## src/rtl/mdio_pkg.sv

```systemverilog
// Shared MDIO definitions: frame layout, opcodes and FSM state encodings.
// Used by both the MDIO master and the PHY-side receiver.
package mdio_pkg;

  localparam int FRAME_W = 32;
  localparam int DATA_W  = 16;

  localparam logic [1:0] ST_CODE  = 2'b01;
  localparam logic [1:0] OP_WRITE = 2'b01;
  localparam logic [1:0] OP_READ  = 2'b10;

  // Field positions, MSB first: ST[31:30] OP[29:28] PHYADR[27:23] REGADR[22:18] TA[17:16] DATA[15:0]
  typedef struct packed {
    logic [1:0]        st;
    logic [1:0]        op;
    logic [4:0]        phyadr;
    logic [4:0]        regadr;
    logic [1:0]        ta;
    logic [DATA_W-1:0] data;
  } mdio_frame_t;

  typedef enum logic [2:0] {
    S_IDLE,
    S_PRE,
    S_HDR,
    S_WDAT,
    S_RDAT
  } mdio_state_e;

  function automatic logic frame_valid(input mdio_frame_t f);
    return (f.st == ST_CODE) && ((f.op == OP_WRITE) || (f.op == OP_READ));
  endfunction

endpackage

```

## src/rtl/mdio_gen_if.sv

```systemverilog
// Host and PHY-side signals of the MDIO master, bundled for port connection.
interface mdio_gen_if;
  import mdio_pkg::*;

  logic               mdio_start;
  logic [FRAME_W-1:0] t_data;
  logic               mdio_in;
  logic               mdc;
  logic               mdio_oe;
  logic               mdio_out;
  logic [DATA_W-1:0]  rd_data;
  logic               data_rdy;
  logic               busy;

  modport master (
    input  mdio_start, t_data, mdio_in,
    output mdc, mdio_oe, mdio_out, rd_data, data_rdy, busy
  );

  modport slave (
    output mdio_start, t_data, mdio_in,
    input  mdc, mdio_oe, mdio_out, rd_data, data_rdy, busy
  );

endinterface

```

## src/rtl/mdio_gen_mdc.sv

```systemverilog
// Free-running MDC divider. The event strobes are high in the cycle before the
// CLK edge on which MDC falls or rises, so logic clocked on that edge moves with MDC.
module mdc_gen
  import mdio_pkg::*;
#(
  parameter int MDC_DIV = 1
) (
  input  logic clk,
  input  logic rst_n,
  output logic mdc_o,
  output logic fall_evt_o,
  output logic rise_evt_o
);

  localparam int            CW   = (MDC_DIV > 1) ? $clog2(MDC_DIV) : 1;
  localparam logic [CW-1:0] LAST = CW'(MDC_DIV - 1);

  logic [CW-1:0] div_q;
  logic          mdc_q;
  logic          tick;

  assign tick       = (div_q == LAST);
  assign fall_evt_o = tick & mdc_q;
  assign rise_evt_o = tick & ~mdc_q;
  assign mdc_o      = mdc_q;

  always_ff @(posedge clk or negedge rst_n) begin
    if (!rst_n) begin
      div_q <= '0;
      mdc_q <= 1'b0;
    end else if (tick) begin
      div_q <= '0;
      mdc_q <= ~mdc_q;
    end else begin
      div_q <= div_q + CW'(1);
    end
  end

endmodule

```

## src/rtl/mdio_gen.sv

```systemverilog
// Clause 22 MDIO master: shifts a latched frame out on MDC falls and, for reads,
// releases the line and shifts the PHY reply in on MDC rises.
module mdio_gen
  import mdio_pkg::*;
#(
  parameter int MDC_DIV = 1,
  parameter int PRE_LEN = 0
) (
  input  logic       clk,
  input  logic       rst_n,
  mdio_gen_if.master bus
);

  localparam logic [5:0] PRE_LAST  = 6'(PRE_LEN - 1);
  localparam logic [5:0] HDR_LAST  = 6'd15;
  localparam logic [5:0] WDAT_END  = 6'd16;
  localparam logic [5:0] DATA_LAST = 6'd15;

  mdio_state_e        state_q;
  logic [5:0]         cnt_q;
  logic [FRAME_W-1:0] frame_q;
  logic               is_read_q;
  logic [DATA_W-1:0]  shift_q;
  logic [DATA_W-1:0]  shift_d;
  logic [DATA_W-1:0]  rd_data_q;
  logic               oe_q;
  logic               out_q;
  logic               busy_q;
  logic               rdy_q;
  logic               fall_evt;
  logic               rise_evt;
  mdio_frame_t        req;

  mdc_gen #(.MDC_DIV(MDC_DIV)) u_mdc (
    .clk        (clk),
    .rst_n      (rst_n),
    .mdc_o      (bus.mdc),
    .fall_evt_o (fall_evt),
    .rise_evt_o (rise_evt)
  );

  assign req          = bus.t_data;
  assign shift_d      = {shift_q[DATA_W-2:0], bus.mdio_in};
  assign bus.mdio_oe  = oe_q;
  assign bus.mdio_out = out_q;
  assign bus.rd_data  = rd_data_q;
  assign bus.data_rdy = rdy_q;
  assign bus.busy     = busy_q;

  // frame_q shifts left on every launched bit, so the next bit is always frame_q[31]
  always_ff @(posedge clk or negedge rst_n) begin
    if (!rst_n) begin
      state_q   <= S_IDLE;
      cnt_q     <= '0;
      frame_q   <= '0;
      is_read_q <= 1'b0;
      shift_q   <= '0;
      rd_data_q <= '0;
      oe_q      <= 1'b0;
      out_q     <= 1'b0;
      busy_q    <= 1'b0;
      rdy_q     <= 1'b0;
    end else begin
      rdy_q <= 1'b0;
      unique case (state_q)
        S_IDLE: begin
          if (bus.mdio_start && frame_valid(req)) begin
            frame_q   <= bus.t_data;
            is_read_q <= (req.op == OP_READ);
            busy_q    <= 1'b1;
            cnt_q     <= '0;
            state_q   <= (PRE_LEN > 0) ? S_PRE : S_HDR;
          end
        end
        S_PRE: begin
          if (fall_evt) begin
            oe_q  <= 1'b1;
            out_q <= 1'b1;
            if (cnt_q == PRE_LAST) begin
              cnt_q   <= '0;
              state_q <= S_HDR;
            end else begin
              cnt_q <= cnt_q + 6'd1;
            end
          end
        end
        S_HDR: begin
          if (fall_evt) begin
            oe_q    <= 1'b1;
            out_q   <= frame_q[FRAME_W-1];
            frame_q <= {frame_q[FRAME_W-2:0], 1'b0};
            if (cnt_q == HDR_LAST) begin
              cnt_q   <= '0;
              state_q <= is_read_q ? S_RDAT : S_WDAT;
            end else begin
              cnt_q <= cnt_q + 6'd1;
            end
          end
        end
        S_WDAT: begin
          if (fall_evt) begin
            if (cnt_q == WDAT_END) begin
              oe_q    <= 1'b0;
              out_q   <= 1'b0;
              busy_q  <= 1'b0;
              cnt_q   <= '0;
              state_q <= S_IDLE;
            end else begin
              oe_q    <= 1'b1;
              out_q   <= frame_q[FRAME_W-1];
              frame_q <= {frame_q[FRAME_W-2:0], 1'b0};
              cnt_q   <= cnt_q + 6'd1;
            end
          end
        end
        S_RDAT: begin
          // First fall here releases the line; falls after that count samples taken
          if (fall_evt) begin
            if (oe_q) begin
              oe_q  <= 1'b0;
              out_q <= 1'b0;
              cnt_q <= '0;
            end else begin
              cnt_q <= cnt_q + 6'd1;
            end
          end else if (rise_evt && !oe_q) begin
            shift_q <= shift_d;
            if (cnt_q == DATA_LAST) begin
              rd_data_q <= shift_d;
              rdy_q     <= 1'b1;
              busy_q    <= 1'b0;
              cnt_q     <= '0;
              state_q   <= S_IDLE;
            end
          end
        end
        default: state_q <= S_IDLE;
      endcase
    end
  end

endmodule

```

## src/flat_wrapper.sv

```systemverilog
// flat-port wrapper written by rule: the top's interface ports become plain ports
module mdio_gen_flat import mdio_pkg::*;
#(
  parameter int MDC_DIV = 1,
  parameter int PRE_LEN = 0
)
  (clk, rst_n, bus_mdio_start, bus_t_data, bus_mdio_in, bus_mdc, bus_mdio_oe, bus_mdio_out, bus_rd_data, bus_data_rdy, bus_busy);
  mdio_gen_if bus_i ();
  input  logic clk;
  input  logic rst_n;
  input wire logic [$bits(bus_i.mdio_start)-1:0] bus_mdio_start;
  input wire logic [$bits(bus_i.t_data)-1:0] bus_t_data;
  input wire logic [$bits(bus_i.mdio_in)-1:0] bus_mdio_in;
  output wire logic [$bits(bus_i.mdc)-1:0] bus_mdc;
  output wire logic [$bits(bus_i.mdio_oe)-1:0] bus_mdio_oe;
  output wire logic [$bits(bus_i.mdio_out)-1:0] bus_mdio_out;
  output wire logic [$bits(bus_i.rd_data)-1:0] bus_rd_data;
  output wire logic [$bits(bus_i.data_rdy)-1:0] bus_data_rdy;
  output wire logic [$bits(bus_i.busy)-1:0] bus_busy;
  assign bus_i.mdio_start = bus_mdio_start;
  assign bus_i.t_data = bus_t_data;
  assign bus_i.mdio_in = bus_mdio_in;
  assign bus_mdc = bus_i.mdc;
  assign bus_mdio_oe = bus_i.mdio_oe;
  assign bus_mdio_out = bus_i.mdio_out;
  assign bus_rd_data = bus_i.rd_data;
  assign bus_data_rdy = bus_i.data_rdy;
  assign bus_busy = bus_i.busy;
  mdio_gen #(.MDC_DIV(MDC_DIV), .PRE_LEN(PRE_LEN)) u_core (.clk(clk), .rst_n(rst_n), .bus(bus_i));
endmodule
```

## config.mk

```make
export PLATFORM = ihp-sg13g2
export DESIGN_NAME = mdio_gen_flat
export DESIGN_NICKNAME = d
export VERILOG_FILES = /design/src/rtl/mdio_pkg.sv /design/src/rtl/mdio_gen_if.sv /design/src/rtl/mdio_gen_mdc.sv /design/src/rtl/mdio_gen.sv /design/src/flat_wrapper.sv
export SDC_FILE = /design/constraint.sdc
export NUM_CORES = 1
export LEC_CHECK = 0
export CORE_ASPECT_RATIO = 2
export CORE_MARGIN = 35
export CORE_UTILIZATION = 60
export CTS_BUF_LIST = sg13g2_buf_2 sg13g2_buf_4 sg13g2_buf_8
export DETAILED_ROUTE_END_ITERATION = 8
export DONT_BUFFER_PORTS = 1
export GPL_TIMING_DRIVEN = 0
export PLACE_DENSITY_LB_ADDON = 0.12
export SETUP_SLACK_MARGIN = 0.4
export SLEW_MARGIN = 20
export SYNTH_ARGS = -nofsm -noshare
export SYNTH_HDL_FRONTEND = slang
export SYNTH_HIERARCHICAL = 1
export SYNTH_SLANG_ARGS = --single-unit
```

## constraint.sdc

```tcl
create_clock -name clk -period 2.8 [get_ports clk]
set_input_delay 0.28 -clock clk [delete_from_list [all_inputs] [get_ports clk]]
set_output_delay 0.28 -clock clk [all_outputs]
set_load 0.03 [all_outputs]
```

==> results of run 1 <==
==> metal layers <==
metal	track usage	up-vias	wire length [microns]
Metal2	0.127	1032	6130
Metal1	-	1195	-
Metal4	0	0	242
Metal5	0	-	0
Metal3	0.0748	49	4820
==> worst max-delay path: stages, from the launching register on <==
cell and delay, ns:
dfrbpq_1 0.29, nand2b_1 0.16, nor3_1 0.17, nand2_2 0.20, nor2b_1 0.09, buf_2 0.17
buf_8 0.11, buf_1 0.20, mux2_1 0.21
==> placed cells by master (no fill, tap or decap), types with 2 or more instances in the layout <==
cell type	Yosys	layout
a21oi_1	5	5
a221oi_1	3	3
a22oi_1	2	2
and3_1	2	2
buf_1	7	21
buf_2	5	5
buf_4	4	4
buf_8	3	20
dfrbpq_1	78	78
inv_1	6	8
mux2_1	99	99
nand2_1	10	10
nand2_2	2	2
nand2b_1	8	8
nand3_1	14	14
nand3b_1	2	2
nand4_1	6	6
nor2_1	13	13
nor2b_1	8	8
nor3_1	2	2
o21ai_1	8	8
or2_1	2	2
==> cell families after synthesis <==
logic type      share of synthesized area
xor+xnor                          0.00213
compound gates                     0.0309
mux                                 0.264
flops                               0.562
simple gates                        0.102
buf+inv                            0.0390
==> path summary, 6_finish.rpt <==
| path | start | end | cells past startpoint |
|---|---|---|---|
| hold reg to reg | u_core/frame_q[29]$_DFFE_PN0P_ | u_core/frame_q[29]$_DFFE_PN0P_ | 1 |
| min in group clk | bus_mdio_in | u_core/shift_q[0]$_DFFE_PN0P_ | 1 |
| hold / removal | rst_n | u_core/cnt_q[3]$_DFFE_PN0P_ | 0 |
| max in group asynchronous | rst_n | u_core/state_q[2]$_DFFE_PN0P_ | 0 |
| setup / recovery | u_core/bus.mdio_oe$_DFFE_PN0P_ | u_core/bus.rd_data[14]$_DFFE_PN0P_ | 8 |
| setup reg to reg | u_core/bus.mdio_oe$_DFFE_PN0P_ | u_core/bus.rd_data[14]$_DFFE_PN0P_ | 8 |
==> flip-flops by register name, summed over array words and instances (netlist names) <==
register             count
u_core/frame_q          32
u_core/bus.rd_data      16
u_core/shift_q          15
u_core/cnt_q             6
u_core/state_q           3
u_core/bus.busy          1
u_core/bus.data_rdy      1
u_core/bus.mdio_oe       1
u_core/bus.mdio_out      1
u_core/is_read_q         1
u_core/u_mdc/mdc_o       1
==> power by group <==
group          switching (uW)  internal, uW  total, uW
Sequential                135          1970       2110
Combinational             505           778       1280
Clock                     279           443        722
==> layout make-up <==
class,instances,share of cell area
inverters,7,0.00546
repair buffers,14,0.0139
plain buffers,19,0.0308
flip-flops and latches,78,0.522
clock inverters,2,0.00149
multi-input cells,195,0.371
clock buffers,17,0.0548
==> through the flow <==
step           setup WS [ns]  utilization  instances  cell area, sq um  power, uW
2_1_floorplan           1.54            -        299              6800       3150
3_3_place_gp            1.33        0.616        299              6800       3330
3_5_place_dp            1.08        0.625        313              6900       3410
4_1_cts                 1.07        0.663        332              7310       4140
5_1_grt                0.946        0.663        332              7310       4300
6_report                1.07        0.663        332              7310       4110
==> flow_summary.json, run 1 <==
{
  "multi_input_area_sq_um": 2710,
  "drt_iter0_drc": 114,
  "worstHoldPathType": "in2async",
  "grt_antenna_before_repair": 0,
  "fin_crit_sh": 0.619,
  "drv_slew": 0,
  "root_buffer": "buf_8",
  "static-leakage-power_uw": 0.283,
  "cts_setup_buffers": 0,
  "htree_levels": 4,
  "yosysWarnings": 5,
  "crit_arrival_ns": 1.84,
  "start_util": 0.616,
  "p_per_area_nw_per_um2": 562,
  "fmax_mhz": 577,
  "die_area_sq_um": 32000,
  "grt_pass1_wl_mm": 17.1,
  "clk-insertion-delay-late_ns": 0.23,
  "fp.dieH_microns": 221,
  "synth.distinct_cells": 32,
  "cts.sinks": 78,
  "path_class": "reg2reg",
  "setup_viol": 0,
  "regArea_sq_um": 3820,
  "failed_checks": "fanout limit",
  "synthToLayoutAreaGrowth_pct": 7.55,
  "grt_setup_unrepaired": "false",
  "drt_pass1_iterations": 4,
  "startpoint_type": "register",
  "nets": 368,
  "yosysMostFrequentCell": "mux2_1",
  "max_slew_margin": 0.897,
  "first_global_vias": 2377,
  "ys_seq_area_frac": 0.562,
  "tightest_slew_ns": 0.259,
  "ys_top_cells_by_area": "dfrbpq_1 (56%), mux2_1 (26%), nand3_1 (1.9%)",
  "clk_pin_slew_ns": 0.03,
  "crit_required_ns": 2.91,
  "cp_max_fo": 8,
  "grt_max_degree": 79,
  "vias": 2276,
  "status": "complete, but fails checks",
  "grt.total_usage": 0.0490,
  "drc": 0,
  "cts_inserted_buffers": 17,
  "clock_path_buffers": 2,
  "port_buffers": 0,
  "layout-drive-gt1-share": 0.111,
  "routed_wl_mm": 11.2,
  "dp_hpwl_mm": 8.54,
  "synth_top_area_frac": 0.562,
  "tns_ns": 0,
  "cts_resized": 0,
  "synthesis.nets": 335,
  "end_kind": "register",
  "synth_common_cells": "mux2_1 (99), dfrbpq_1 (78), nand3_1 (14), nor2_1 (13), nand2_1 (10)",
  "antenna_cells": 0,
  "cts_tree": "built",
  "hold_buffers": 0,
  "holdWs_ns": 0.159,
  "fin_skew_ns": 0.00501,
  "ios": 57,
  "num_tap_cells": 0,
  "core_area_sq_um": 11000,
  "irDropWorstVdd_uv": 5540,
  "gp_congestion": 0.507,
  "fin_crit_ns": 1.73,
  "wire_per_inst_microns": 33.7,
  "maxCapViolations": 0,
  "grt_overflow": 0,
  "rows": 39,
  "ys_ff_latch": 78,
  "drv_fanout": 1,
  "synthesis.area_sq_um": 6800,
  "synth_largest_area_cell": "dfrbpq_1",
  "fillCellCount": 502,
  "synthCells": 299,
  "vias_per_cell": 6.86,
  "avgSynthCellArea_sq_um": 22.7,
  "finalHoldViolCount": 0,
  "die_w_microns": 145,
  "r2r_slack_ns": 1.07,
  "synth_top_flop_cell": "dfrbpq_1",
  "antenna_left": 0
}
No activity file was read; power rests on OpenSTA's default activity.
==> run 2, diff against run 1 <==
==> constraint.sdc (replaced) <==
create_clock -name clk -period 1.6 [get_ports clk]
set_input_delay 0.16 -clock clk [delete_from_list [all_inputs] [get_ports clk]]
set_output_delay 0.16 -clock clk [all_outputs]
set_load 0.03 [all_outputs]
==> run 2 against run 1 <==
Effect of this change: the run still ends with fanout limit unresolved; clock skew hardly changed; wire length is 12% higher; core utilization increased by 8.9 points; sequential share of layout area decreased by 6.0 points; clock-buffer cell count grew 13; combinational power grew to 2.5 times the previous value; register-to-register slack got worse by 0.80 ns; sequential cell count did not move; critical path type unchanged.
==> flow_summary.json, run 2 (synthesis results as in run 1) <==
{
  "cp-endpoint": "u_core/state_q[2]$_DFFE_PN0P_",
  "antenna_cells": 0,
  "fp.dieH_microns": 221,
  "crit_required_ns": 1.71,
  "grt.total_usage": 0.0539,
  "worst-r2r-cell-count": 10,
  "grt_overflow": 0,
  "path_class": "reg2reg",
  "max_slew_margin": 0.923,
  "antenna_left": 0,
  "vias": 2551,
  "htree_levels": 4,
  "vias_per_cell": 6.49,
  "cts_inserted_buffers": 17,
  "tns_ns": 0,
  "first_global_vias": 2556,
  "root_buffer": "buf_8",
  "fin_crit_sh": 0.831,
  "static-leakage-power_uw": 0.246,
  "crit_arrival_ns": 1.44,
  "maxCapViolations": 0,
  "num_tap_cells": 0,
  "worstReg2RegStart": "u_core/state_q[1]$_DFFE_PN0P_",
  "status": "complete, but fails checks",
  "clock_path_buffers": 2,
  "rows": 39,
  "wire_per_inst_microns": 31.8,
  "cts.sinks": 78,
  "synthToLayoutAreaGrowth_pct": 22.0,
  "tightest_slew_ns": 0.193,
  "drt_pass1_iterations": 4,
  "cp_slowest_stage_delay_ns": 0.19,
  "slowest_stage": "dfrbpq_2",
  "seq_power_share": 0.442,
  "drc": 0,
  "drv_fanout": 1,
  "start_util": 0.616,
  "layout_commonest_cell": "mux2_1",
  "core_area_sq_um": 11000,
  "routed_wl_mm": 12.5,
  "fin_crit_ns": 1.33,
  "regArea_sq_um": 3830,
  "grt_pass1_wl_mm": 18.8,
  "fmax_mhz": 752,
  "gp_congestion": 0.520,
  "die_w_microns": 145,
  "worstHoldPathType": "in2async",
  "grt_antenna_before_repair": 0,
  "max_flop_register": "u_core/frame_q",
  "reg2reg_to": "u_core/state_q[2]$_DFFE_PN0P_",
  "dp_hpwl_mm": 8.68,
  "setup_viol": 0,
  "cp_max_fo": 7,
  "crit_chain": "buf_8, buf_16, buf_1, nor2b_1, buf_2, buf_8, a22oi_1, a22oi_1, nand3b_1, mux2_1",
  "grt_max_degree": 79,
  "fin_skew_ns": 0.00513,
  "holdWs_ns": 0.0362,
  "path_delay_family": "buffers and inverters",
  "switching_share": 0.224,
  "ios": 57,
  "layout_common_cells": "mux2_1 (99), dfrbpq_1 (71), buf_8 (41)",
  "failed_checks": "fanout limit",
  "r2r_slack_ns": 0.27,
  "cts_tree": "built",
  "largest_reg_flops": 32,
  "end_kind": "register",
  "utilization": 0.751,
  "fillCellCount": 435,
  "layout-drive-gt1-share": 0.239,
  "clk_pin_slew_ns": 0.03,
  "irDropWorstVdd_uv": 8500,
  "die_area_sq_um": 32000,
  "p_int_uw": 6490,
  "p_per_area_nw_per_um2": 1010,
  "nets": 416,
  "clk-insertion-delay-late_ns": 0.23,
  "clock_power_share": 0.175,
  "grt_setup_unrepaired": "true",
  "drv_slew": 0,
  "startpoint": "u_core/state_q[1]$_DFFE_PN0P_",
  "pwr-share-comb": 0.383,
  "cp.depth": 10,
  "setup_slack_ns": 0.271,
  "port_buffers": 0,
  "startpoint_type": "register",
  "path_buf_inv": 5,
  "switching_power_uw": 1870,
  "pre_cts_slack_ns": -0.0802,
  "drt_iter0_drc": 154,
  "multi_input_area_sq_um": 2740,
  "finalHoldViolCount": 0
}
-- run 2: cell count changes in the layout (fill, tap and decap cells not counted), sizes merged --
| cell | previous run | this run |
|---|---|---|
| buf | 50 | 111 |
-- run 2: worst reg2reg max path, stage delays in order, from the launching register on --
cell,delay [ns]
dfrbpq_2,0.19
buf_8,0.07
buf_16,0.07
buf_1,0.07
nor2b_1,0.11
buf_2,0.10
buf_8,0.08
a22oi_1,0.05
a22oi_1,0.14
nand3b_1,0.14
mux2_1,0.18
-- run 2: cell type report --
| class | instances | area share |
|---|---|---|
| sequential | 78 | 0.462 |
| timing repair buffer | 62 | 0.0989 |
| multi-input combinational | 195 | 0.330 |
| buffer | 19 | 0.0398 |
| inverter | 7 | 0.00481 |
| clock inverter | 2 | 0.00131 |
| clock buffer | 30 | 0.0626 |
-- run 2: what timing repair did --
item                       CTS  global route
pin swaps                   15             4
hold buffers                 0             0
cloned                       0             0
setup buffers               37            11
setup endpoints to repair   67            58
resized for setup           66            11
-- run 2: per-layer routing --
layer / routed length [microns] / global-route usage
Metal2: 6830 / 0.147
Metal5: 1 / 0
Metal3: 5070 / 0.0762
Metal4: 613 / 0.000841
-- run 2: through the flow --
step           cells  area (sq um)  power [uW]
2_1_floorplan    299          6810        5520
3_3_place_gp     299          6810        5830
3_5_place_dp     313          6910        5980
4_1_cts          382          8110        8230
5_1_grt          393          8300        8690
6_report         393          8300        8360
-- run 2: power groups by stage --
stage,Combinational (uW),Clock (uW),Sequential (uW)
floorplan,1880,0,3640
global route,3400,1560,3730
global placement,2120,0,3710
CTS,3050,1490,3690
detailed placement,2250,0,3720
finish,3200,1470,3690
-- run 2: how the worst min path moves through the flow --
stage	endpoint	cells after the start	from	slack, ns
2_1_floorplan	u_core/bus.busy$_DFFE_PN0P_	0	rst_n	0.26
4_1_cts	u_core/bus.rd_data[0]$_DFFE_PN0P_	1	bus_mdio_in	0.05
5_1_grt	u_core/cnt_q[3]$_DFFE_PN0P_	0	rst_n	0.05
3_5_place_dp	u_core/bus.rd_data[0]$_DFFE_PN0P_	1	bus_mdio_in	0.30
6_report	u_core/cnt_q[3]$_DFFE_PN0P_	0	rst_n	0.04
3_3_place_gp	u_core/shift_q[0]$_DFFE_PN0P_	1	bus_mdio_in	0.30
